This run uses the ASAP7 PDK with modified .lib files. The gates' delay, capacitance and power values were changed, so the results differ from those of the original ASAP7. The other PDK files (.lef, .gds, wire RC) are unchanged.

--- config.mk ---
export PLATFORM = asap7
export DESIGN_NAME = alu_issue
export DESIGN_NICKNAME = d
export VERILOG_FILES = /design/src/rtl/alu_issue.sv
export SDC_FILE = /design/constraint.sdc
export NUM_CORES = 1
export LEC_CHECK = 0
export BUFFER_PORTS_ARGS = -buffer_cell BUFx2_ASAP7_75t_R
export CAP_MARGIN = 10
export CORE_UTILIZATION = 51
export CORNER = WC
export DETAILED_ROUTE_END_ITERATION = 8
export PLACE_DENSITY = 0.9
export SLEW_MARGIN = 40
export SYNTH_ARGS = -nofsm -noshare
export SYNTH_HDL_FRONTEND = slang
export SYNTH_SLANG_ARGS = --single-unit
export WC_NLDM_LIB_FILES = /design/modified/asap7sc7p5t_AO_RVT_SS_nldm_211120.lib /design/modified/asap7sc7p5t_INVBUF_RVT_SS_nldm_220122.lib /design/modified/asap7sc7p5t_OA_RVT_SS_nldm_211120.lib /design/modified/asap7sc7p5t_SIMPLE_RVT_SS_nldm_211120.lib /design/modified/asap7sc7p5t_SEQ_RVT_SS_nldm_220123.lib
--- constraint.sdc ---
# times in ps, capacitances in fF
create_clock -name clk -period 2030 [get_ports clk]
set_input_delay 101.5 -clock clk [delete_from_list [all_inputs] [get_ports clk]]
set_output_delay 101.5 -clock clk [all_outputs]
set_load 2 [all_outputs]
--- src/rtl/alu_issue.sv ---
// Single-issue SPARC v8 integer sequencer: latches one format-3/SETHI instruction,
// reads operands, drives an external registered ALU and retires to the register file.
module alu_issue (
  input  logic        clk,
  input  logic        rst,
  input  logic        inst_valid,
  output logic        inst_ready,
  input  logic [31:0] inst,
  output logic [4:0]  rs1_addr,
  output logic [4:0]  rs2_addr,
  input  logic [31:0] rs1_data,
  input  logic [31:0] rs2_data,
  output logic        wb_en,
  output logic [4:0]  wb_addr,
  output logic [31:0] wb_data,
  output logic [31:0] alu_r1,
  output logic [31:0] alu_r2,
  output logic [6:0]  alu_instruction,
  output logic        alu_operate,
  input  logic [31:0] alu_rd,
  input  logic [3:0]  alu_icc,
  input  logic [31:0] alu_y,
  input  logic        alu_dbz,
  input  logic        alu_tof,
  output logic [3:0]  icc,
  output logic [31:0] y,
  output logic        done,
  output logic        trap_valid,
  output logic [1:0]  trap_type
);

  localparam int unsigned CODE_W = 7;

  localparam logic [1:0] S_IDLE   = 2'd0;
  localparam logic [1:0] S_ISSUE  = 2'd1;
  localparam logic [1:0] S_RESULT = 2'd2;
  localparam logic [1:0] S_CLEAR  = 2'd3;

  localparam logic [CODE_W-1:0] CODE_CLEAR = CODE_W'(36);

  logic [1:0]        state_q, state_d;
  logic [31:0]       inst_q;
  logic [CODE_W-1:0] code;
  logic              legal, is_sethi, is_shift, is_div, is_tv, cc_op, y_op;
  logic [5:0]        op3;
  logic [31:0]       op2_sel;
  logic              icc_ld, y_ld;

  // ALU dbz flag is redundant: divisor is checked before issue
  logic unused_ok;
  assign unused_ok = alu_dbz;

  assign op3      = inst_q[24:19];
  assign is_sethi = (inst_q[31:30] == 2'b00) && (inst_q[24:22] == 3'b100);
  assign rs1_addr = inst_q[18:14];
  assign rs2_addr = inst_q[4:0];
  assign wb_addr  = inst_q[29:25];

  // op3 -> ALU operation code
  always_comb begin
    code  = '0;
    legal = 1'b0;
    if (inst_q[31:30] == 2'b10) begin
      legal = 1'b1;
      case (op3)
        6'h00: code = CODE_W'(14);
        6'h01: code = CODE_W'(1);
        6'h02: code = CODE_W'(3);
        6'h03: code = CODE_W'(7);
        6'h04: code = CODE_W'(20);
        6'h06: code = CODE_W'(5);
        6'h07: code = CODE_W'(9);
        6'h08: code = CODE_W'(16);
        6'h0A: code = CODE_W'(27);
        6'h0B: code = CODE_W'(31);
        6'h0C: code = CODE_W'(22);
        6'h0E: code = CODE_W'(29);
        6'h0F: code = CODE_W'(33);
        6'h10: code = CODE_W'(15);
        6'h11: code = CODE_W'(2);
        6'h12: code = CODE_W'(4);
        6'h13: code = CODE_W'(8);
        6'h14: code = CODE_W'(21);
        6'h16: code = CODE_W'(6);
        6'h17: code = CODE_W'(10);
        6'h18: code = CODE_W'(17);
        6'h1A: code = CODE_W'(28);
        6'h1B: code = CODE_W'(32);
        6'h1C: code = CODE_W'(23);
        6'h1E: code = CODE_W'(30);
        6'h1F: code = CODE_W'(34);
        6'h20: code = CODE_W'(18);
        6'h21: code = CODE_W'(24);
        6'h22: code = CODE_W'(19);
        6'h23: code = CODE_W'(25);
        6'h24: code = CODE_W'(26);
        6'h25: code = CODE_W'(11);
        6'h26: code = CODE_W'(12);
        6'h27: code = CODE_W'(13);
        default: legal = 1'b0;
      endcase
    end
  end

  // Operation classes used by sequencing and architectural-state updates
  always_comb begin
    is_shift = 1'b0;
    is_div   = 1'b0;
    is_tv    = 1'b0;
    cc_op    = 1'b0;
    y_op     = 1'b0;
    case (code)
      CODE_W'(11), CODE_W'(12), CODE_W'(13): is_shift = 1'b1;
      default: ;
    endcase
    case (code)
      CODE_W'(29), CODE_W'(30), CODE_W'(33), CODE_W'(34): is_div = 1'b1;
      default: ;
    endcase
    case (code)
      CODE_W'(19), CODE_W'(25): is_tv = 1'b1;
      default: ;
    endcase
    case (code)
      CODE_W'(2),  CODE_W'(4),  CODE_W'(6),  CODE_W'(8),  CODE_W'(10),
      CODE_W'(15), CODE_W'(17), CODE_W'(18), CODE_W'(19), CODE_W'(21),
      CODE_W'(23), CODE_W'(24), CODE_W'(25), CODE_W'(26), CODE_W'(28),
      CODE_W'(30), CODE_W'(32), CODE_W'(34): cc_op = 1'b1;
      default: ;
    endcase
    case (code)
      CODE_W'(26), CODE_W'(27), CODE_W'(28), CODE_W'(31), CODE_W'(32): y_op = 1'b1;
      default: ;
    endcase
  end

  assign op2_sel = inst_q[13] ? {{19{inst_q[12]}}, inst_q[12:0]} : rs2_data;
  assign alu_r1  = rs1_data;
  assign alu_r2  = is_shift ? {27'd0, op2_sel[4:0]} : op2_sel;

  always_ff @(posedge clk or negedge rst) begin
    if (!rst) state_q <= S_IDLE;
    else      state_q <= state_d;
  end

  // Next state and per-state strobes
  always_comb begin
    state_d         = state_q;
    inst_ready      = 1'b0;
    alu_operate     = 1'b0;
    alu_instruction = '0;
    done            = 1'b0;
    wb_data         = '0;
    trap_valid      = 1'b0;
    trap_type       = 2'd0;
    icc_ld          = 1'b0;
    y_ld            = 1'b0;
    case (state_q)
      S_IDLE: begin
        inst_ready = 1'b1;
        if (inst_valid) state_d = S_ISSUE;
      end
      S_ISSUE: begin
        alu_instruction = code;
        state_d         = S_IDLE;
        if (is_sethi) begin
          wb_data = {inst_q[21:0], 10'd0};
          done    = 1'b1;
        end else if (!legal) begin
          trap_valid = 1'b1;
          trap_type  = 2'd1;
        end else if (is_div && (alu_r2 == 32'd0)) begin
          trap_valid = 1'b1;
          trap_type  = 2'd2;
        end else begin
          alu_operate = 1'b1;
          state_d     = S_RESULT;
        end
      end
      S_RESULT: begin
        alu_instruction = code;
        if (is_tv && alu_tof) begin
          trap_valid = 1'b1;
          trap_type  = 2'd3;
          state_d    = S_CLEAR;
        end else begin
          wb_data = alu_rd;
          done    = 1'b1;
          icc_ld  = cc_op;
          y_ld    = y_op;
          state_d = S_IDLE;
        end
      end
      default: begin
        alu_operate     = 1'b1;
        alu_instruction = CODE_CLEAR;
        state_d         = S_IDLE;
      end
    endcase
  end

  // %g0 is hard-wired zero, so its writes are dropped while still retiring
  assign wb_en = done && (wb_addr != 5'd0);

  always_ff @(posedge clk or negedge rst) begin
    if (!rst) begin
      inst_q <= '0;
      icc    <= '0;
      y      <= '0;
    end else begin
      if (inst_ready && inst_valid) inst_q <= inst;
      if (icc_ld) icc <= alu_icc;
      if (y_ld)   y   <= alu_y;
    end
  end

endmodule
--- asap7_excerpts/config.mk ---
# Some lines of asap7/config.mk
# The design's config.mk overrides what is set with ?=.
export DONT_USE_CELLS          = *x1p*_ASAP7* *xp*_ASAP7*
export DONT_USE_CELLS          += SDF* ICG*
export PLACE_DENSITY ?= 0.60
export MIN_ROUTING_LAYER       ?= M2
export MIN_CLK_ROUTING_LAYER   ?= M4
export MAX_ROUTING_LAYER       ?= M7
--- asap7_excerpts/tech.lef ---
# Some lines of asap7/lef/asap7_tech_1x_201209.lef
LAYER M2
  TYPE ROUTING ;
  DIRECTION HORIZONTAL ;
  WIDTH 0.018 ;
  PITCH 0.045 0.036 ;
END M2
LAYER M3
  TYPE ROUTING ;
  DIRECTION VERTICAL ;
  PITCH 0.036 ;
  WIDTH 0.018 ;
END M3
LAYER M4
  TYPE ROUTING ;
  DIRECTION HORIZONTAL ;
  PITCH 0.048 ;
  WIDTH 0.024 ;
END M4
LAYER M5
  TYPE ROUTING ;
  DIRECTION VERTICAL ;
  PITCH 0.048 ;
  WIDTH 0.024 ;
END M5
LAYER M6
  TYPE ROUTING ;
  DIRECTION HORIZONTAL ;
  PITCH 0.064 ;
  WIDTH 0.032 ;
END M6
LAYER M7
  TYPE ROUTING ;
  DIRECTION VERTICAL ;
  PITCH 0.064 ;
  WIDTH 0.032 ;
  TYPE ROUTING ;
  DIRECTION VERTICAL ;
END M7
# Some lines of asap7/lef/asap7sc7p5t_28_R_1x_220121a.lef
SITE asap7sc7p5t
  CLASS CORE ;
  SIZE 0.054 BY 0.270 ;
END asap7sc7p5t
--- asap7_excerpts/setRC.tcl ---
# Some lines of asap7/setRC.tcl
# kohm/um and fF/um, for estimates until the routed wires are extracted.
set_layer_rc -layer M2 -resistance 4.62311E-02 -capacitance 1.84542E-01
set_layer_rc -layer M3 -resistance 3.63251E-02 -capacitance 1.53955E-01
set_layer_rc -layer M4 -resistance 2.03083E-02 -capacitance 1.89434E-01
set_layer_rc -layer M5 -resistance 1.93005E-02 -capacitance 1.71593E-01
set_layer_rc -layer M6 -resistance 1.18619E-02 -capacitance 1.76146E-01
set_layer_rc -layer M7 -resistance 1.25311E-02 -capacitance 1.47030E-01
set_wire_rc -signal -resistance 3.23151E-02 -capacitance 1.73323E-01
set_wire_rc -clock -resistance 5.13971E-02 -capacitance 1.44549E-01
--- asap7_excerpts/modified/cells.lib ---
/* modified .lib (not the original values) */
/* Excerpt of the modified library that the flow read. Cells: for some kinds of gate, the type with
   the most total area after synthesis (run 1). It also covers part of the worst setup path after
   synthesis (run 1). Some of that path's arcs have their delay table, with only the index points
   near the path's slews and loads. Of an arc's conditions, only those that set its delay on the
   path are kept. Further tables are examples, with their first few index points only. All files
   have the units and conditions of the first. Everything else is left out. */
/* /design/modified/asap7sc7p5t_AO_RVT_SS_nldm_211120.lib (modified) */
library (asap7sc7p5t_AO_RVT_SS_nldm_211120) {
  delay_model : table_lookup;
  capacitive_load_unit (1,ff);
  leakage_power_unit : "1pW";
  time_unit : "1ps";
  voltage_unit : "1V";
  nom_voltage : 0.63;
  lu_table_template (delay_template_7x7_x1) {
    variable_1 : input_net_transition;
    variable_2 : total_output_net_capacitance;
  }
  power_lut_template (power_template_7x7_x1) {
    variable_1 : input_transition_time;
    variable_2 : total_output_net_capacitance;
  }
  cell (AO21x1_ASAP7_75t_R) {
    area : 0.08748;
    leakage_power () {
      value : 765.874;
    }
    pin (Y) {
      direction : output;
      function : "(A1 * A2) + (B)";
      max_capacitance : 46.08;
      internal_power () {
        related_pin : "B";
        when : "(!A1 * !A2)";
        rise_power (power_template_7x7_x1) {
          index_1 ("5, 10");
          index_2 ("0.72, 1.44");
          values ( \
            "0.0751363, 0.0776012", \
            "0.0729599, 0.0755201" \
          );
        }
      }
    }
    pin (A1) {
      direction : input;
      capacitance : 0.473346;
      rise_capacitance : 0.473346;
      fall_capacitance : 0.466495;
    }
    pin (A2) {
      direction : input;
      capacitance : 0.485992;
      rise_capacitance : 0.485773;
      fall_capacitance : 0.485992;
    }
    pin (B) {
      direction : input;
      capacitance : 0.48681;
      rise_capacitance : 0.483314;
      fall_capacitance : 0.48681;
    }
  }
  cell (AOI21x1_ASAP7_75t_R) {
    area : 0.11664;
    pin (Y) {
      direction : output;
      function : "(!A1 * !B) + (!A2 * !B)";
      max_capacitance : 23.04;
      timing () {
        related_pin : "A1";
        timing_sense : negative_unate;
        timing_type : combinational;
        cell_rise (delay_template_7x7_x1) {
          index_1 ("20, 40");
          index_2 ("0.72, 1.44, 2.88");
          values ( \
            "16.9956, 21.5329, 30.3469", \
            "20.2502, 25.5694, 34.8144" \
          );
        }
      }
    }
    pin (A1) {
      direction : input;
      capacitance : 0.947094;
      rise_capacitance : 0.939145;
      fall_capacitance : 0.947094;
    }
    pin (A2) {
      direction : input;
      capacitance : 0.814524;
      rise_capacitance : 0.814524;
      fall_capacitance : 0.812455;
    }
    pin (B) {
      direction : input;
      capacitance : 0.981042;
      rise_capacitance : 0.981042;
      fall_capacitance : 0.979101;
    }
  }
}
/* /design/modified/asap7sc7p5t_INVBUF_RVT_SS_nldm_220122.lib (modified) */
library (asap7sc7p5t_INVBUF_RVT_SS_nldm_211120) {
  lu_table_template (delay_template_7x7_x1) {
    variable_1 : input_net_transition;
    variable_2 : total_output_net_capacitance;
  }
  power_lut_template (power_template_7x7_x1) {
    variable_1 : input_transition_time;
    variable_2 : total_output_net_capacitance;
  }
  cell (BUFx2_ASAP7_75t_R) {
    area : 0.0729;
    leakage_power () {
      value : 829.796;
    }
    pin (Y) {
      direction : output;
      function : "A";
      max_capacitance : 92.16;
      internal_power () {
        related_pin : "A";
        rise_power (power_template_7x7_x1) {
          index_1 ("5, 10, 20");
          index_2 ("1.44, 2.88, 5.76");
          values ( \
            "0.109547, 0.114537, 0.118442", \
            "0.108033, 0.112855, 0.116802", \
            "0.104701, 0.108787, 0.112954" \
          );
        }
      }
    }
    pin (A) {
      direction : input;
      capacitance : 0.491305;
      rise_capacitance : 0.491305;
      fall_capacitance : 0.491184;
    }
  }
  cell (BUFx3_ASAP7_75t_R) {
    area : 0.08748;
    pin (Y) {
      direction : output;
      function : "A";
      max_capacitance : 92.16;
      timing () {
        related_pin : "A";
        timing_sense : positive_unate;
        timing_type : combinational;
        cell_rise (delay_template_7x7_x1) {
          index_1 ("20, 40");
          index_2 ("1.44, 2.88, 5.76, 11.52, 23.04");
          values ( \
            "31.486, 35.8174, 43.5834, 58.2558, 87.0369", \
            "39.2644, 43.6457, 51.3767, 66.0387, 94.8585" \
          );
        }
      }
    }
    pin (A) {
      direction : input;
      capacitance : 0.570076;
      rise_capacitance : 0.570026;
      fall_capacitance : 0.570076;
    }
  }
  cell (INVx1_ASAP7_75t_R) {
    area : 0.04374;
    leakage_power () {
      value : 551.583;
    }
    pin (Y) {
      direction : output;
      function : "!A";
      max_capacitance : 46.08;
      timing () {
        related_pin : "A";
        timing_sense : negative_unate;
        timing_type : combinational;
        cell_rise (delay_template_7x7_x1) {
          index_1 ("5, 10");
          index_2 ("0.72, 1.44, 2.88");
          values ( \
            "8.64435, 12.7223, 20.7745", \
            "10.1838, 14.2898, 22.3513" \
          );
        }
      }
    }
    pin (A) {
      direction : input;
      capacitance : 0.607704;
      rise_capacitance : 0.607704;
      fall_capacitance : 0.607018;
    }
  }
}
/* /design/modified/asap7sc7p5t_OA_RVT_SS_nldm_211120.lib (modified) */
library (asap7sc7p5t_OA_RVT_SS_nldm_211120) {
  lu_table_template (delay_template_7x7_x1) {
    variable_1 : input_net_transition;
    variable_2 : total_output_net_capacitance;
  }
  cell (OA21x2_ASAP7_75t_R) {
    area : 0.10206;
    leakage_power () {
      value : 1197.93;
    }
    pin (Y) {
      direction : output;
      function : "(A1 * B) + (A2 * B)";
      max_capacitance : 92.16;
      timing () {
        related_pin : "A1";
        timing_sense : positive_unate;
        timing_type : combinational;
        cell_rise (delay_template_7x7_x1) {
          index_1 ("5, 10, 20");
          index_2 ("1.44, 2.88, 5.76");
          values ( \
            "29.5934, 35.2795, 45.2041", \
            "31.0938, 36.7878, 46.7156", \
            "34.4771, 40.1439, 50.0793" \
          );
        }
      }
    }
    pin (A1) {
      direction : input;
      capacitance : 0.666907;
      rise_capacitance : 0.66083;
      fall_capacitance : 0.666907;
    }
    pin (A2) {
      direction : input;
      capacitance : 0.705801;
      rise_capacitance : 0.705801;
      fall_capacitance : 0.704789;
    }
    pin (B) {
      direction : input;
      capacitance : 0.69109;
      rise_capacitance : 0.69109;
      fall_capacitance : 0.683211;
    }
  }
}
/* /design/modified/asap7sc7p5t_SIMPLE_RVT_SS_nldm_211120.lib (modified) */
library (asap7sc7p5t_SIMPLE_RVT_SS_nldm_211120) {
  lu_table_template (delay_template_7x7_x1) {
    variable_1 : input_net_transition;
    variable_2 : total_output_net_capacitance;
  }
  cell (AND2x2_ASAP7_75t_R) {
    area : 0.08748;
    leakage_power () {
      value : 1400.25;
    }
    pin (Y) {
      direction : output;
      function : "(A * B)";
      max_capacitance : 92.16;
      timing () {
        related_pin : "B";
        timing_sense : positive_unate;
        timing_type : combinational;
        cell_rise (delay_template_7x7_x1) {
          index_1 ("20, 40, 80");
          index_2 ("1.44, 2.88");
          values ( \
            "45.3501, 53.1699", \
            "54.0332, 61.8211", \
            "66.7487, 74.7665" \
          );
        }
      }
    }
    pin (A) {
      direction : input;
      capacitance : 0.53252;
      rise_capacitance : 0.53252;
      fall_capacitance : 0.520213;
    }
    pin (B) {
      direction : input;
      capacitance : 0.583562;
      rise_capacitance : 0.582967;
      fall_capacitance : 0.583562;
    }
  }
  cell (MAJx2_ASAP7_75t_R) {
    area : 0.13122;
    leakage_power () {
      value : 1856.55;
    }
    pin (Y) {
      direction : output;
      function : "(A * B) + (A * C) + (B * C)";
      max_capacitance : 92.16;
      timing () {
        related_pin : "A";
        timing_sense : positive_unate;
        timing_type : combinational;
        cell_rise (delay_template_7x7_x1) {
          index_1 ("5, 10, 20");
          index_2 ("1.44, 2.88");
          values ( \
            "36.4665, 43.2394", \
            "38.2207, 44.9748", \
            "41.8974, 48.6366" \
          );
        }
      }
    }
    pin (A) {
      direction : input;
      capacitance : 0.611468;
      rise_capacitance : 0.611153;
      fall_capacitance : 0.611468;
    }
    pin (B) {
      direction : input;
      capacitance : 1.15085;
      rise_capacitance : 1.14161;
      fall_capacitance : 1.15085;
    }
    pin (C) {
      direction : input;
      capacitance : 0.970883;
      rise_capacitance : 0.970883;
      fall_capacitance : 0.969005;
    }
  }
  cell (NAND2x1_ASAP7_75t_R) {
    area : 0.08748;
    leakage_power () {
      value : 866.915;
    }
    pin (Y) {
      direction : output;
      function : "(!A) + (!B)";
      max_capacitance : 46.08;
    }
    pin (A) {
      direction : input;
      capacitance : 0.887903;
      rise_capacitance : 0.887903;
      fall_capacitance : 0.856723;
    }
    pin (B) {
      direction : input;
      capacitance : 0.887466;
      rise_capacitance : 0.887378;
      fall_capacitance : 0.887466;
    }
  }
  cell (NAND3x1_ASAP7_75t_R) {
    area : 0.16038;
    pin (Y) {
      direction : output;
      function : "(!A) + (!B) + (!C)";
      max_capacitance : 46.08;
      timing () {
        related_pin : "C";
        timing_sense : negative_unate;
        timing_type : combinational;
        cell_rise (delay_template_7x7_x1) {
          index_1 ("10, 20");
          index_2 ("1.44, 2.88, 5.76");
          values ( \
            "39.724, 53.6728, 81.1564", \
            "44.8246, 58.6263, 86.1182" \
          );
        }
      }
    }
    pin (A) {
      direction : input;
      capacitance : 1.15709;
      rise_capacitance : 1.15603;
      fall_capacitance : 1.15709;
    }
    pin (B) {
      direction : input;
      capacitance : 1.12427;
      rise_capacitance : 1.12427;
      fall_capacitance : 1.08217;
    }
    pin (C) {
      direction : input;
      capacitance : 1.07451;
      rise_capacitance : 1.07451;
      fall_capacitance : 1.02417;
    }
  }
  cell (NOR2x1_ASAP7_75t_R) {
    area : 0.08748;
    leakage_power () {
      value : 797.993;
    }
    pin (Y) {
      direction : output;
      function : "(!A * !B)";
      max_capacitance : 46.08;
      timing () {
        related_pin : "A";
        timing_sense : negative_unate;
        timing_type : combinational;
        cell_rise (delay_template_7x7_x1) {
          index_1 ("5, 10, 20");
          index_2 ("0.72, 1.44, 2.88");
          values ( \
            "17.152, 22.8716, 34.186", \
            "19.1595, 24.9215, 36.2824", \
            "22.6347, 28.4398, 39.8698" \
          );
        }
      }
    }
    pin (A) {
      direction : input;
      capacitance : 0.987215;
      rise_capacitance : 0.958747;
      fall_capacitance : 0.987215;
    }
    pin (B) {
      direction : input;
      capacitance : 1.00344;
      rise_capacitance : 1.00344;
      fall_capacitance : 1.00163;
    }
  }
  cell (OR5x1_ASAP7_75t_R) {
    area : 0.11664;
    leakage_power () {
      value : 672.178;
    }
    pin (Y) {
      direction : output;
      function : "(A) + (B) + (C) + (D) + (E)";
      max_capacitance : 46.08;
      timing () {
        related_pin : "A";
        timing_sense : positive_unate;
        timing_type : combinational;
        cell_rise (delay_template_7x7_x1) {
          index_1 ("5, 10, 20");
          index_2 ("0.72, 1.44, 2.88");
          values ( \
            "29.6797, 36.0449, 47.9355", \
            "31.9264, 38.2974, 50.203", \
            "36.6527, 42.9921, 54.9032" \
          );
        }
      }
    }
    pin (A) {
      direction : input;
      capacitance : 0.541025;
      rise_capacitance : 0.541025;
      fall_capacitance : 0.538693;
    }
    pin (B) {
      direction : input;
      capacitance : 0.486908;
      rise_capacitance : 0.479923;
      fall_capacitance : 0.486908;
    }
    pin (C) {
      direction : input;
      capacitance : 0.485177;
      rise_capacitance : 0.476085;
      fall_capacitance : 0.485177;
    }
    pin (D) {
      direction : input;
      capacitance : 0.486611;
      rise_capacitance : 0.475901;
      fall_capacitance : 0.486611;
    }
    pin (E) {
      direction : input;
      capacitance : 0.52827;
      rise_capacitance : 0.516453;
      fall_capacitance : 0.52827;
    }
  }
  cell (TIEHIx1_ASAP7_75t_R) {
    area : 0.04374;
    leakage_power () {
      value : 0.643256;
    }
    pin (H) {
      direction : output;
      function : "1";
    }
  }
  cell (XNOR2x2_ASAP7_75t_R) {
    area : 0.16038;
    leakage_power () {
      value : 2623.97;
    }
    pin (Y) {
      direction : output;
      function : "(A * B) + (!A * !B)";
      max_capacitance : 92.16;
      timing () {
        related_pin : "B";
        timing_sense : negative_unate;
        timing_type : combinational;
        when : "!A";
        cell_fall (delay_template_7x7_x1) {
          index_1 ("20, 40, 80, 160");
          index_2 ("1.44, 2.88, 5.76");
          values ( \
            "54.8325, 60.3185, 69.1818", \
            "60.1381, 65.6331, 74.488", \
            "67.7111, 73.1744, 82.0275", \
            "79.1668, 84.6334, 93.4537" \
          );
        }
      }
    }
    pin (A) {
      direction : input;
      capacitance : 1.12774;
      rise_capacitance : 1.12672;
      fall_capacitance : 1.12774;
    }
    pin (B) {
      direction : input;
      capacitance : 1.07349;
      rise_capacitance : 1.07349;
      fall_capacitance : 0.96706;
    }
  }
}
/* /design/modified/asap7sc7p5t_SEQ_RVT_SS_nldm_220123.lib (modified) */
library (asap7sc7p5t_SEQ_RVT_SS_nldm_220123) {
  lu_table_template (delay_template_7x7) {
    variable_1 : input_net_transition;
    variable_2 : total_output_net_capacitance;
  }
  power_lut_template (passive_power_template_7x1) {
    variable_1 : input_transition_time;
  }
  cell (DFFASRHQNx1_ASAP7_75t_R) {
    area : 0.37908;
    leakage_power () {
      value : 1561.71;
    }
    pin (QN) {
      direction : output;
      function : "IQN";
      max_capacitance : 46.08;
      timing () {
        related_pin : "CLK";
        timing_sense : non_unate;
        timing_type : rising_edge;
        cell_rise (delay_template_7x7) {
          index_1 ("5, 10");
          index_2 ("2.88, 5.76");
          values ( \
            "126.132, 155.141", \
            "128.54, 157.548" \
          );
        }
      }
    }
    pin (CLK) {
      direction : input;
      capacitance : 0.512099;
      rise_capacitance : 0.512099;
      fall_capacitance : 0.511407;
      internal_power () {
        when : "(!D * !RESETN * !SETN * !QN)";
        rise_power (passive_power_template_7x1) {
          index_1 ("5, 10, 20");
          values ( \
            "0.176182, 0.174878, 0.172811" \
          );
        }
      }
    }
    pin (D) {
      direction : input;
      capacitance : 0.622817;
      rise_capacitance : 0.622817;
      fall_capacitance : 0.615598;
    }
    pin (RESETN) {
      direction : input;
      capacitance : 0.830749;
      rise_capacitance : 0.830749;
      fall_capacitance : 0.827258;
    }
    pin (SETN) {
      direction : input;
      capacitance : 1.21116;
      rise_capacitance : 1.21116;
      fall_capacitance : 1.21056;
    }
    ff (IQN,IQNN) {
      clear : "!SETN";
      clocked_on : "CLK";
      next_state : "!D";
      preset : "!RESETN";
    }
  }
}
Results with the modified .lib:
# == Use of the excerpt's cells after synthesis (run 1) ==
# synth_cells_by_type
cell_type,n,total_area_um2
DFFASRHQNx1,70,26.536
BUFx2,97,7.071
AO21x1,69,6.036
OA21x2,44,4.491
AND2x2,51,4.461
NAND2x1,49,4.287
NOR2x1,42,3.674
INVx1,76,3.324
OR5x1,9,1.050
BUFx3,8,0.700
XNOR2x2,3,0.481
AOI21x1,3,0.350
NAND3x1,2,0.321
MAJx2,2,0.262
TIEHIx1,1,0.044
types not in the excerpt (22),117,13.399
total,643,76.487

# == Worst setup path after synthesis (run 1), arc by arc ==
# Ideal clock, no wire load.
# synth_launch
kind,register -> output
launch_clk_at_ps,0.0
# synth_arcs
cell_type,arc,edge_in_out,input_slew_ps,load_cap_fF,cell_delay_ps,t_out_ps
DFFASRHQNx1,CLK->QN,rise->rise,0.0,4.60,141.1,141.1
BUFx6f,A->Y,rise->rise,110.8,8.27,62.7,203.8
XNOR2x2,B->Y,rise->fall,33.5,1.62,59.1,262.9
NAND3x1,C->Y,fall->rise,19.4,2.25,52.3,315.1
AND3x1,B->Y,rise->rise,74.8,3.87,99.1,414.2
XNOR2x2,B->Y,rise->fall,88.1,2.06,71.2,485.5
AOI21x1,A1->Y,fall->rise,22.5,1.06,19.6,505.1
BUFx3,A->Y,rise->rise,28.8,5.12,45.3,550.3
BUFx3,A->Y,rise->rise,35.6,5.83,49.8,600.2
AND2x2,B->Y,rise->rise,39.4,2.00,56.8,657.0
# synth_path_end
t_arrival_ps,657.0
required_ps,1928.5
path_slack_ps,1271.5

Results with the modified .lib:
==> results of run 1 <==
==> layout by cell type (no fill, tap or decap), types with 4 or more instances in the layout <==
master,count
AND2x2,51
NAND2x1,49
AO221x1,4
BUFx2,294
BUFx16f,4
BUFx3,16
OR3x1,5
OA211x2,15
AO21x2,4
AND4x1,11
AND3x1,13
OAI21x1,6
OR5x1,9
INVx1,76
BUFx4,11
OR4x1,8
DFFASRHQNx1,70
AO21x1,69
OA21x2,44
TIEHIx1,70
AO32x1,27
NOR2x1,42
==> report_power, final <==
| part | switching (W) | total [W] | internal [W] |
|---|---|---|---|
| Combinational | 0.0000364 | 0.0000672 | 0.0000302 |
| Clock | 0.0000141 | 0.0000239 | 0.00000977 |
| Sequential | 0.00000485 | 0.0000303 | 0.0000254 |
| Total | 0.0000554 | 0.000121 | 0.0000654 |
==> through the flow <==
| step | setup slack [ps] | total power [W] |
|---|---|---|
| final | 956 | 0.000121 |
| after global routing | 929 | 0.000126 |
| after CTS | 966 | 0.000120 |
| after detailed placement | 1106 | 0.0000963 |
| after global placement | 1087 | 0.0000948 |
| after floorplan | 1272 | 0.0000827 |
==> sequential cells by signal, summed over array words and instances, names as in the netlist <==
register,cells
inst_q,32
y,32
icc,4
state_q,2
==> cell type report <==
type / instances / area share
Clock buffer: 12 / 0.0154
Clock inverter: 4 / 0.00652
Inverter: 77 / 0.0336
Multi-Input combinational cell: 380 / 0.372
Sequential cell: 70 / 0.264
Tap cell: 90 / 0.0261
Tie cell: 71 / 0.0309
Timing Repair Buffer: 321 / 0.252
==> critical path: stages, from the launching register on <==
cell         delay [ps]
DFFASRHQNx1         144
BUFx3                85
XNOR2x1              48
AND4x1               44
OR4x1               133
AND5x1               99
AOI21x1              86
BUFx3               100
AND2x2               66
BUFx2                39
==> layer usage <==
layer | routed length [um] | vias to the layer above | share of wire
M1 | - | 2595 | -
M2 | 630 | 3425 | 0.31
M3 | 897 | 622 | 0.43
M4 | 391 | 155 | 0.19
M5 | 136 | 31 | 0.066
M6 | 5 | 7 | 0.0024
M7 | 1 | - | 0.00048
==> repair_timing <==
action,in CTS,in global routing
hold endpoints to repair,16,26
setup endpoints to repair,0,0
hold buffers,6,24
==> how the worst max path moves through the flow <==
stage             endpoint  cells past startpoint  slack [ps]
2_1_floorplan   wb_data[0]                      9        1272
3_3_place_gp   wb_data[10]                      8        1087
3_5_place_dp    wb_data[0]                      9        1106
4_1_cts         wb_data[0]                      9         966
5_1_grt         wb_data[0]                      9         929
6_report        wb_data[0]                      9         956
==> cells by family after synthesis <==
| kind of cell | count (synthesis) |
|---|---|
| AND/OR/NAND/NOR | 197 |
| buffers and inverters | 191 |
| AO/OA/AOI/OAI | 177 |
| flip-flops | 70 |
| XOR/XNOR | 4 |
| adder cells (fa/ha/maj) | 2 |
| other | 2 |
==> impl_metrics.csv, run 1 <==
group,metric,value,unit
cts,cts_num_sinks,70,
worst_hold_path,whs_path_depth,2,
global_routing,use_m3,0.219,
cells_and_area,design_area,101,um^2
critical_path,r2r_cells,12,
floorplanning,initial_utilization,0.516,
cells_and_area,finalNetCount,1099,
route,first_iter_violations,239,
yosys,synth-simple-area-share,0.237,
cells_and_area,diodes,0,
global_routing,grt_pass1_wl,2990,um
global_routing,grt_use_m2,0.242,
cts,cts_buffer_depth,2,
yosys,synthAdderAreaFrac,0.00343,
critical_path,r2r_setup_slack,1160,ps
timing,layout_min_cycle_time,1074,ps
global_routing,grt_overflow,0,
power_and_ir_drop,p_leak,627,nW
cells_and_area,syn_to_final_growth,31.5,%
yosys,ys_seq_area_frac,0.347,
global_routing,grt_start_max_net_pins,66,
yosys,post-synth-top-area-fraction,0.347,
timing,rsz0062_at_grt,"no",
route,routed_wl,2060,um
critical_path,r2r-start,"inst_q[20]",
yosys,yosys-top-cells-count,"97 x BUFx2, 76 x INVx1, 70 x DFFASRHQNx1",
critical_path,worstSetupPathType,"register to output pin",
global_routing,gr-usage-m4,0.0695,
floorplanning,io_pins,330,
cells_and_area,register_area,26.5,um^2
flow_run,drv_cap,0,
yosys,synth.most_common_cell,"BUFx2",
timing,slew_headroom,0.412,
power_and_ir_drop,power.density,1210,nW/um^2
placement,place_congestion,0.595,
yosys,syn_area,76.5,um^2
power_and_ir_drop,ir_worst_vdd,0.000365,V
placement,dpl_cell_area,94.5,um^2
route,drc_errors,0,
yosys,synthDistinctLibCells,37,
timing,finalMaxSlewViolations,0,
outcome,status,"completed",
cts,clk_latency,113,ps
floorplanning,die_h,14.2,um
cts,clock-root-buffer,"BUFx4",
cells_and_area,drive_gt1_frac,0.495,
timing,tns,0,ps
critical_path,end_kind,"output pin",
floorplanning,die_w,14.2,um
cts,htreeDepth,3,
timing,tightest_slew,188,ps
cells_and_area,fillCellCount,777,
cells_and_area,final_cells,1025,
yosys,synth-compound-area-share,0.241,
yosys,synthArstFlopShare,1.00,
cts,postCtsSetupRepairBufs,0,
route,wire_per_inst,2.01,um
placement,port_buffers,263,
timing,hold_violations,0,
cts,cts_buffers,9,
route,vias_per_cell,6.67,
critical_path,arrival,973,ps
critical_path,regToRegEndpoint,"y[26]",
cts,cts_tree,"built",
cts,cts_resized,0,
route,ant_nets,0,
critical_path,path_max_fanout,22,
timing,hold_slack,5.85,ps
worst_hold_path,hold_path.startpoint,"inst[15]",
cells_and_area,multi_input_area,37.4,um^2
timing,setup_viol,0,
floorplanning,core,148,um^2
yosys,syn_area_per_cell,0.119,um^2
global_routing,busiest_layer,"M2",
timing,period_share,0.529,
timing,final.setup_skew,10.4,ps
worst_hold_path,hold_path.class,"input port to register",
floorplanning,rows,45,
route,drt_first_pass_iters,4,
floorplanning,fp.dieArea,203,um^2
worst_hold_path,min_to,"inst_q[15]",
yosys,synth_comb_area_leader,"compound AO/OA/AOI/OAI gates",
route,num_vias,6835,
placement,placed_cells,973,
cells_and_area,post-route-util,0.678,
yosys,yosysTopAreaCell,"DFFASRHQNx1",
critical_path,critPathLaunchType,"register",
yosys,synthTopCellsByArea,"DFFASRHQNx1 35%, BUFx2 9.2%, AO21x1 7.9%",
critical_path,startpoint,"inst_q[24]",
yosys,synth.ff_latch_count,70,
critical_path,cp_data_required_time,1929,ps
global_routing,grt.total_usage,0.117,
global_routing,grt_pass1_vias,6204,
yosys,synth_xor_area_frac,0.00858,
timing,fmax,931,MHz
yosys,syn_inst,643,
placement,hpwl,1620,um
cts,clkSlewWorstSetupHoldPaths,48,ps
yosys,synth_warnings,1,
yosys,synthFlopType,"DFFASRHQNx1",
Power figures use the tool's default switching activity.
==> run 2: changes to the inputs <==
- CORE_UTILIZATION: 51 -> 43
- PLACE_DENSITY: 0.9 -> 0.81
- clock period: 2030 -> 890 ps (I/O delays scaled with it)
Results with the modified .lib:
==> run 2 against run 1 <==
Effect of this change:
- critical path depth grew 3
- combinational power grew 150%
- sequential share of layout area shrank 2.1 points
- global-route usage shrank 0.15 points
- clock-buffer cell count shrank 1
- sequential power grew 130%
- core utilization shrank 5.6 points
- largest cell class unchanged
==> impl_metrics.csv, run 2 (synthesis results as in run 1) <==
group,metric,value,unit
outcome,status,"completed",
floorplanning,die_w,15.3,um
critical_path,cpMostUsedCell,"BUFx3",
cells_and_area,drive_gt1_frac,0.556,
route,first_iter_violations,233,
cts,cts_tree,"built",
floorplanning,rows,49,
floorplanning,fp.dieArea,235,um^2
global_routing,grt_overflow,0,
route,num_vias,7594,
critical_path,crit_path_top_delay_cell,"DFFASRHQNx1",
critical_path,cpPeakStageDelay,127,ps
critical_path,critPathLaunchType,"register",
critical_path,arrival,819,ps
timing,tightest_slew,154,ps
cells_and_area,diodes,0,
global_routing,grt_start_max_net_pins,66,
placement,port_buffers,263,
cts,cts_num_sinks,70,
cts,clk_latency,111,ps
timing,tns,0,ps
cts,htreeDepth,3,
timing,hold_slack,10.7,ps
cts,clock-root-buffer,"BUFx4",
global_routing,grt_use_m2,0.247,
timing,hold_violations,0,
placement,dpl_cell_area,95.2,um^2
critical_path,worstPathCellList,"BUFx3, BUFx3, BUFx3, AO21x1, AND3x2, OR2x2, AND5x2, AOI21x1, BUFx3, AO21x1, OA21x2, BUFx2",
floorplanning,die_h,15.3,um
critical_path,worstSetupPathType,"register to output pin",
timing,slew_headroom,0.518,
global_routing,grt_pass1_vias,7142,
timing,setup_viol,0,
cells_and_area,syn_to_final_growth,43.0,%
global_routing,grt_pass1_wl,3460,um
power_and_ir_drop,power.density,2600,nW/um^2
route,wire_per_inst,2.03,um
route,vias_per_cell,6.60,
cts,cts_buffers,9,
route,routed_wl,2330,um
cells_and_area,mostFrequentLayoutCell,"BUFx2",
timing,fmax,1160,MHz
cts,clkSlewWorstSetupHoldPaths,47,ps
cts,cts_buffer_depth,2,
cells_and_area,design_area,109,um^2
critical_path,crit_buf_inv,5,
worst_hold_path,hold_path.class,"input port to register",
flow_run,drv_cap,0,
cells_and_area,finalNetCount,1216,
route,drc_errors,0,
critical_path,end_kind,"output pin",
global_routing,use_m3,0.222,
timing,finalMaxSlewViolations,0,
global_routing,busiest_layer,"M2",
timing,layout_min_cycle_time,863,ps
critical_path,path_delay_family,"buffers and inverters",
timing,final.setup_skew,7.63,ps
timing,period_share,0.970,
cells_and_area,reg_top3,"inst_q (32), y (32), icc (4)",
cells_and_area,final_cell_mix,"398 x BUFx2, 76 x INVx1, 70 x DFFASRHQNx1, 70 x TIEHIx1, 69 x AO21x1",
power_and_ir_drop,ir_worst_vdd,0.000852,V
critical_path,cp_data_required_time,846,ps
placement,place_congestion,0.588,
floorplanning,core,176,um^2
critical_path,path_max_fanout,6,
power_and_ir_drop,p_leak,674,nW
global_routing,gr-usage-m4,0.0595,
placement,hpwl,1630,um
floorplanning,io_pins,330,
floorplanning,initial_utilization,0.435,
route,drt_first_pass_iters,4,
global_routing,grt.total_usage,0.116,
route,ant_nets,0,
-- run 2: worst min-delay path, cell delays in order --
cell,delay [ps]
BUFx2,27
BUFx2,31
BUFx2,31
AO21x1,29
-- run 2: per-layer routing --
layer  vias up  part of all wire  wire length [um]
M3         706              0.45              1050
M6           0            0.0017                 4
M7           -                 0                 0
M5          28             0.052               122
M1        2832                 -                 -
M2        3866              0.32               744
M4         162              0.18               409
-- run 2: path summary, 6_finish.rpt --
path                       startpoint          to  slack, ps  depth (start not counted)
setup / recovery           inst_q[23]       wb_en         27                         12
setup reg to reg           inst_q[21]        y[2]         94                         11
max in group asynchronous         rst       y[24]        705                          6
hold reg to reg                icc[0]      icc[0]        122                          2
hold / removal               inst[16]  inst_q[16]         11                          4
min in group asynchronous         rst  inst_q[22]         34                          5
-- run 2: timing repair --
item,4_1_cts,5_1_grt
gates cloned,0,1
hold endpoints to repair,106,14
resized for setup,3,6
setup buffers,5,7
hold buffers,135,1
pin swaps,2,3
setup endpoints to repair,30,33
-- run 2: metrics by stage --
stage                     utilization  total power [W]  setup WS, ps  cells
after CTS                       0.611         0.000278         0.510   1139
after global routing            0.622         0.000297         -2.65   1150
after global placement          0.538         0.000218          61.0    979
after floorplan                     -         0.000188           189    712
after detailed placement        0.541         0.000220          40.9    983
final                           0.622         0.000285          26.9   1150
-- run 2: area by class of cell --
cell class / instances / area (um^2)
Fill cell: 856 / 66.4
Multi-Input combinational cell: 381 / 38.1
Timing Repair Buffer: 437 / 33.7
Sequential cell: 70 / 26.5
Inverter: 77 / 3.38
Tie cell: 71 / 3.11
Tap cell: 98 / 2.86
Clock buffer: 11 / 1.28
Clock inverter: 5 / 0.423
-- run 2: where the power goes --
| part | switching (W) | internal [W] |
|---|---|---|
| clock network | 0.0000315 | 0.0000184 |
| logic | 0.0000887 | 0.0000767 |
| registers | 0.0000109 | 0.0000579 |
| total | 0.000131 | 0.000153 |
==> run 3: changes to the inputs <==
- CELL_PAD_IN_SITES_DETAIL_PLACEMENT: unset -> 1
- CELL_PAD_IN_SITES_GLOBAL_PLACEMENT: unset -> 1
- CORE_MARGIN: unset -> 1
- CORE_UTILIZATION: 43 -> 31
- GPL_TIMING_DRIVEN: unset -> 0
Results with the modified .lib:
==> run 3 against run 2 <==
Effect of this change:
- combinational power increased by 6%
- sequential share of layout area down 1.7 points
- first-iteration DRC count decreased by 23%
- worst setup slack worse by 1.2 ps
- die area is 33% higher
==> impl_metrics.csv, run 3 (synthesis results as in run 1) <==
group,metric,value,unit
cells_and_area,post-route-util,0.489,
global_routing,grt.total_usage,0.110,
cts,cts_buffers,9,
cts,clkSlewWorstSetupHoldPaths,49,ps
timing,fmax,1160,MHz
floorplanning,die_w,17.7,um
floorplanning,initial_utilization,0.317,
timing,layout_min_cycle_time,864,ps
critical_path,cp_data_required_time,846,ps
cells_and_area,reg_top3,"inst_q (32), y (32), icc (4)",
placement,place_congestion,0.562,
floorplanning,die_h,17.7,um
critical_path,r2r_cells,12,
cts,htreeDepth,3,
route,num_vias,8197,
floorplanning,fp.dieArea,314,um^2
critical_path,critPathLaunchType,"register",
power_and_ir_drop,ir_worst_vdd,0.000804,V
global_routing,grt_start_max_net_pins,31,
timing,hold_violations,0,
critical_path,startpoint,"inst_q[21]",
power_and_ir_drop,p_leak,735,nW
cells_and_area,mostFrequentLayoutCell,"BUFx2",
global_routing,grt_overflow,0,
critical_path,worstSetupPathType,"register to output pin",
floorplanning,rows,57,
outcome,status,"completed",
cells_and_area,final_cells,1281,
route,routed_wl,2950,um
cells_and_area,fillCellCount,1886,
route,first_iter_violations,179,
cts,cts_tree,"built",
timing,slew_headroom,0.570,
route,ant_nets,0,
timing,finalMaxSlewViolations,0,
timing,tns,0,ps
flow_run,drv_cap,0,
route,wire_per_inst,2.30,um
timing,period_share,0.971,
worst_hold_path,hold_path.class,"input port to register",
floorplanning,io_pins,330,
timing,hold_slack,9.30,ps
timing,setup_viol,0,
cells_and_area,syn_to_final_growth,53.9,%
cells_and_area,design_area,118,um^2
critical_path,r2r-start,"inst_q[20]",
placement,placed_cells,1123,
global_routing,grt_pass1_wl,4410,um
critical_path,regToRegEndpoint,"y[27]",
cells_and_area,diodes,0,
cells_and_area,finalNetCount,1332,
timing,tightest_slew,138,ps
placement,hpwl,2130,um
placement,dpl_cell_area,105,um^2
cells_and_area,final_cell_mix,"526 x BUFx2, 74 x INVx1, 70 x DFFASRHQNx1, 70 x TIEHIx1, 69 x AO21x1",
route,vias_per_cell,6.40,
placement,port_buffers,295,
route,drc_errors,0,
timing,final.setup_skew,8.45,ps
critical_path,endpoint,"wb_data[15]",
critical_path,end_kind,"output pin",
global_routing,grt_pass1_vias,7984,
timing,rsz0062_at_grt,"no",
critical_path,arrival,820,ps
floorplanning,core,241,um^2
cts,cts_buffer_depth,2,
critical_path,r2r_setup_slack,119,ps
cts,clock-root-buffer,"BUFx4",
route,drt_first_pass_iters,3,
critical_path,path_max_fanout,10,
cts,cts_num_sinks,70,
cts,clk_latency,113,ps
power_and_ir_drop,power.density,2500,nW/um^2
cells_and_area,drive_gt1_frac,0.601,
==> run 3: changes by cell type in the layout (fill, tap and decap cells not counted), sizes merged <==
cell   delta
AO211     -1
BUF     +116
==> run 3: worst min path at each step <==
stage                        start    endpoint  slack (ps)  cells after the start
after CTS                 inst[17]  inst_q[17]           8                      4
after global placement    inst[14]  inst_q[14]          79                      2
final                     inst[22]  inst_q[22]           9                      4
after global routing      inst[23]  inst_q[23]           4                      4
after floorplan                rst      icc[0]           8                      0
after detailed placement       rst       y[25]          48                      1
==> run 3: timing repair <==
action,CTS,global route
hold buffers,136,0
endpoints found under the setup margin,30,26
setup buffers,4,1
gates resized for setup,0,7
hold endpoints to repair,138,0
==> run 3: critical path: stages, from the launching register on <==
cell         delay, ps
DFFASRHQNx1        132
BUFx6f              52
INVx2               24
AO21x1              36
AND3x1              71
OR2x2               58
AND5x2              93
AOI21x1             21
BUFx3               49
BUFx6f              44
AO32x1              46
BUFx2               35
BUFx2               40
==> run 3: area by class of cell <==
class | count | area [um^2] | area share
multi-input cells | 380 | 37.8 | 0.321
repair buffers | 440 | 32.9 | 0.279
clock inverters | 5 | 0.452 | 0.00384
clock buffers | 10 | 1.18 | 0.0100
well taps | 114 | 3.32 | 0.0282
tie cells | 71 | 3.11 | 0.0264
plain buffers | 114 | 9.05 | 0.0769
inverters | 77 | 3.41 | 0.0290
flip-flops and latches | 70 | 26.5 | 0.225
==> run 3: per-layer routing <==
metal  routed length (um)  share of wire  global-route usage  vias up
M7                      0              0                   0        -
M6                      0              0                   0        2
M5                    117          0.040              0.0281        2
M4                    435           0.15              0.0600      135
M3                   1340           0.46               0.212      693
M2                   1050           0.36               0.238     4305
M1                      -              -                   -     3060
==> run 3: power by group <==
part | switching (W) | internal (W) | leakage, nW
clock network | 0.0000323 | 0.0000174 | 14.8
logic | 0.0000943 | 0.0000808 | 664
registers | 0.0000103 | 0.0000579 | 56.3
==> run 3: metrics by stage <==
step           total power, W  worst slack (ps)
6_report             0.000294              25.8
5_1_grt              0.000305              1.09
4_1_cts              0.000291              3.53
3_5_place_dp         0.000234               103
3_3_place_gp         0.000232               111
2_1_floorplan        0.000188               189
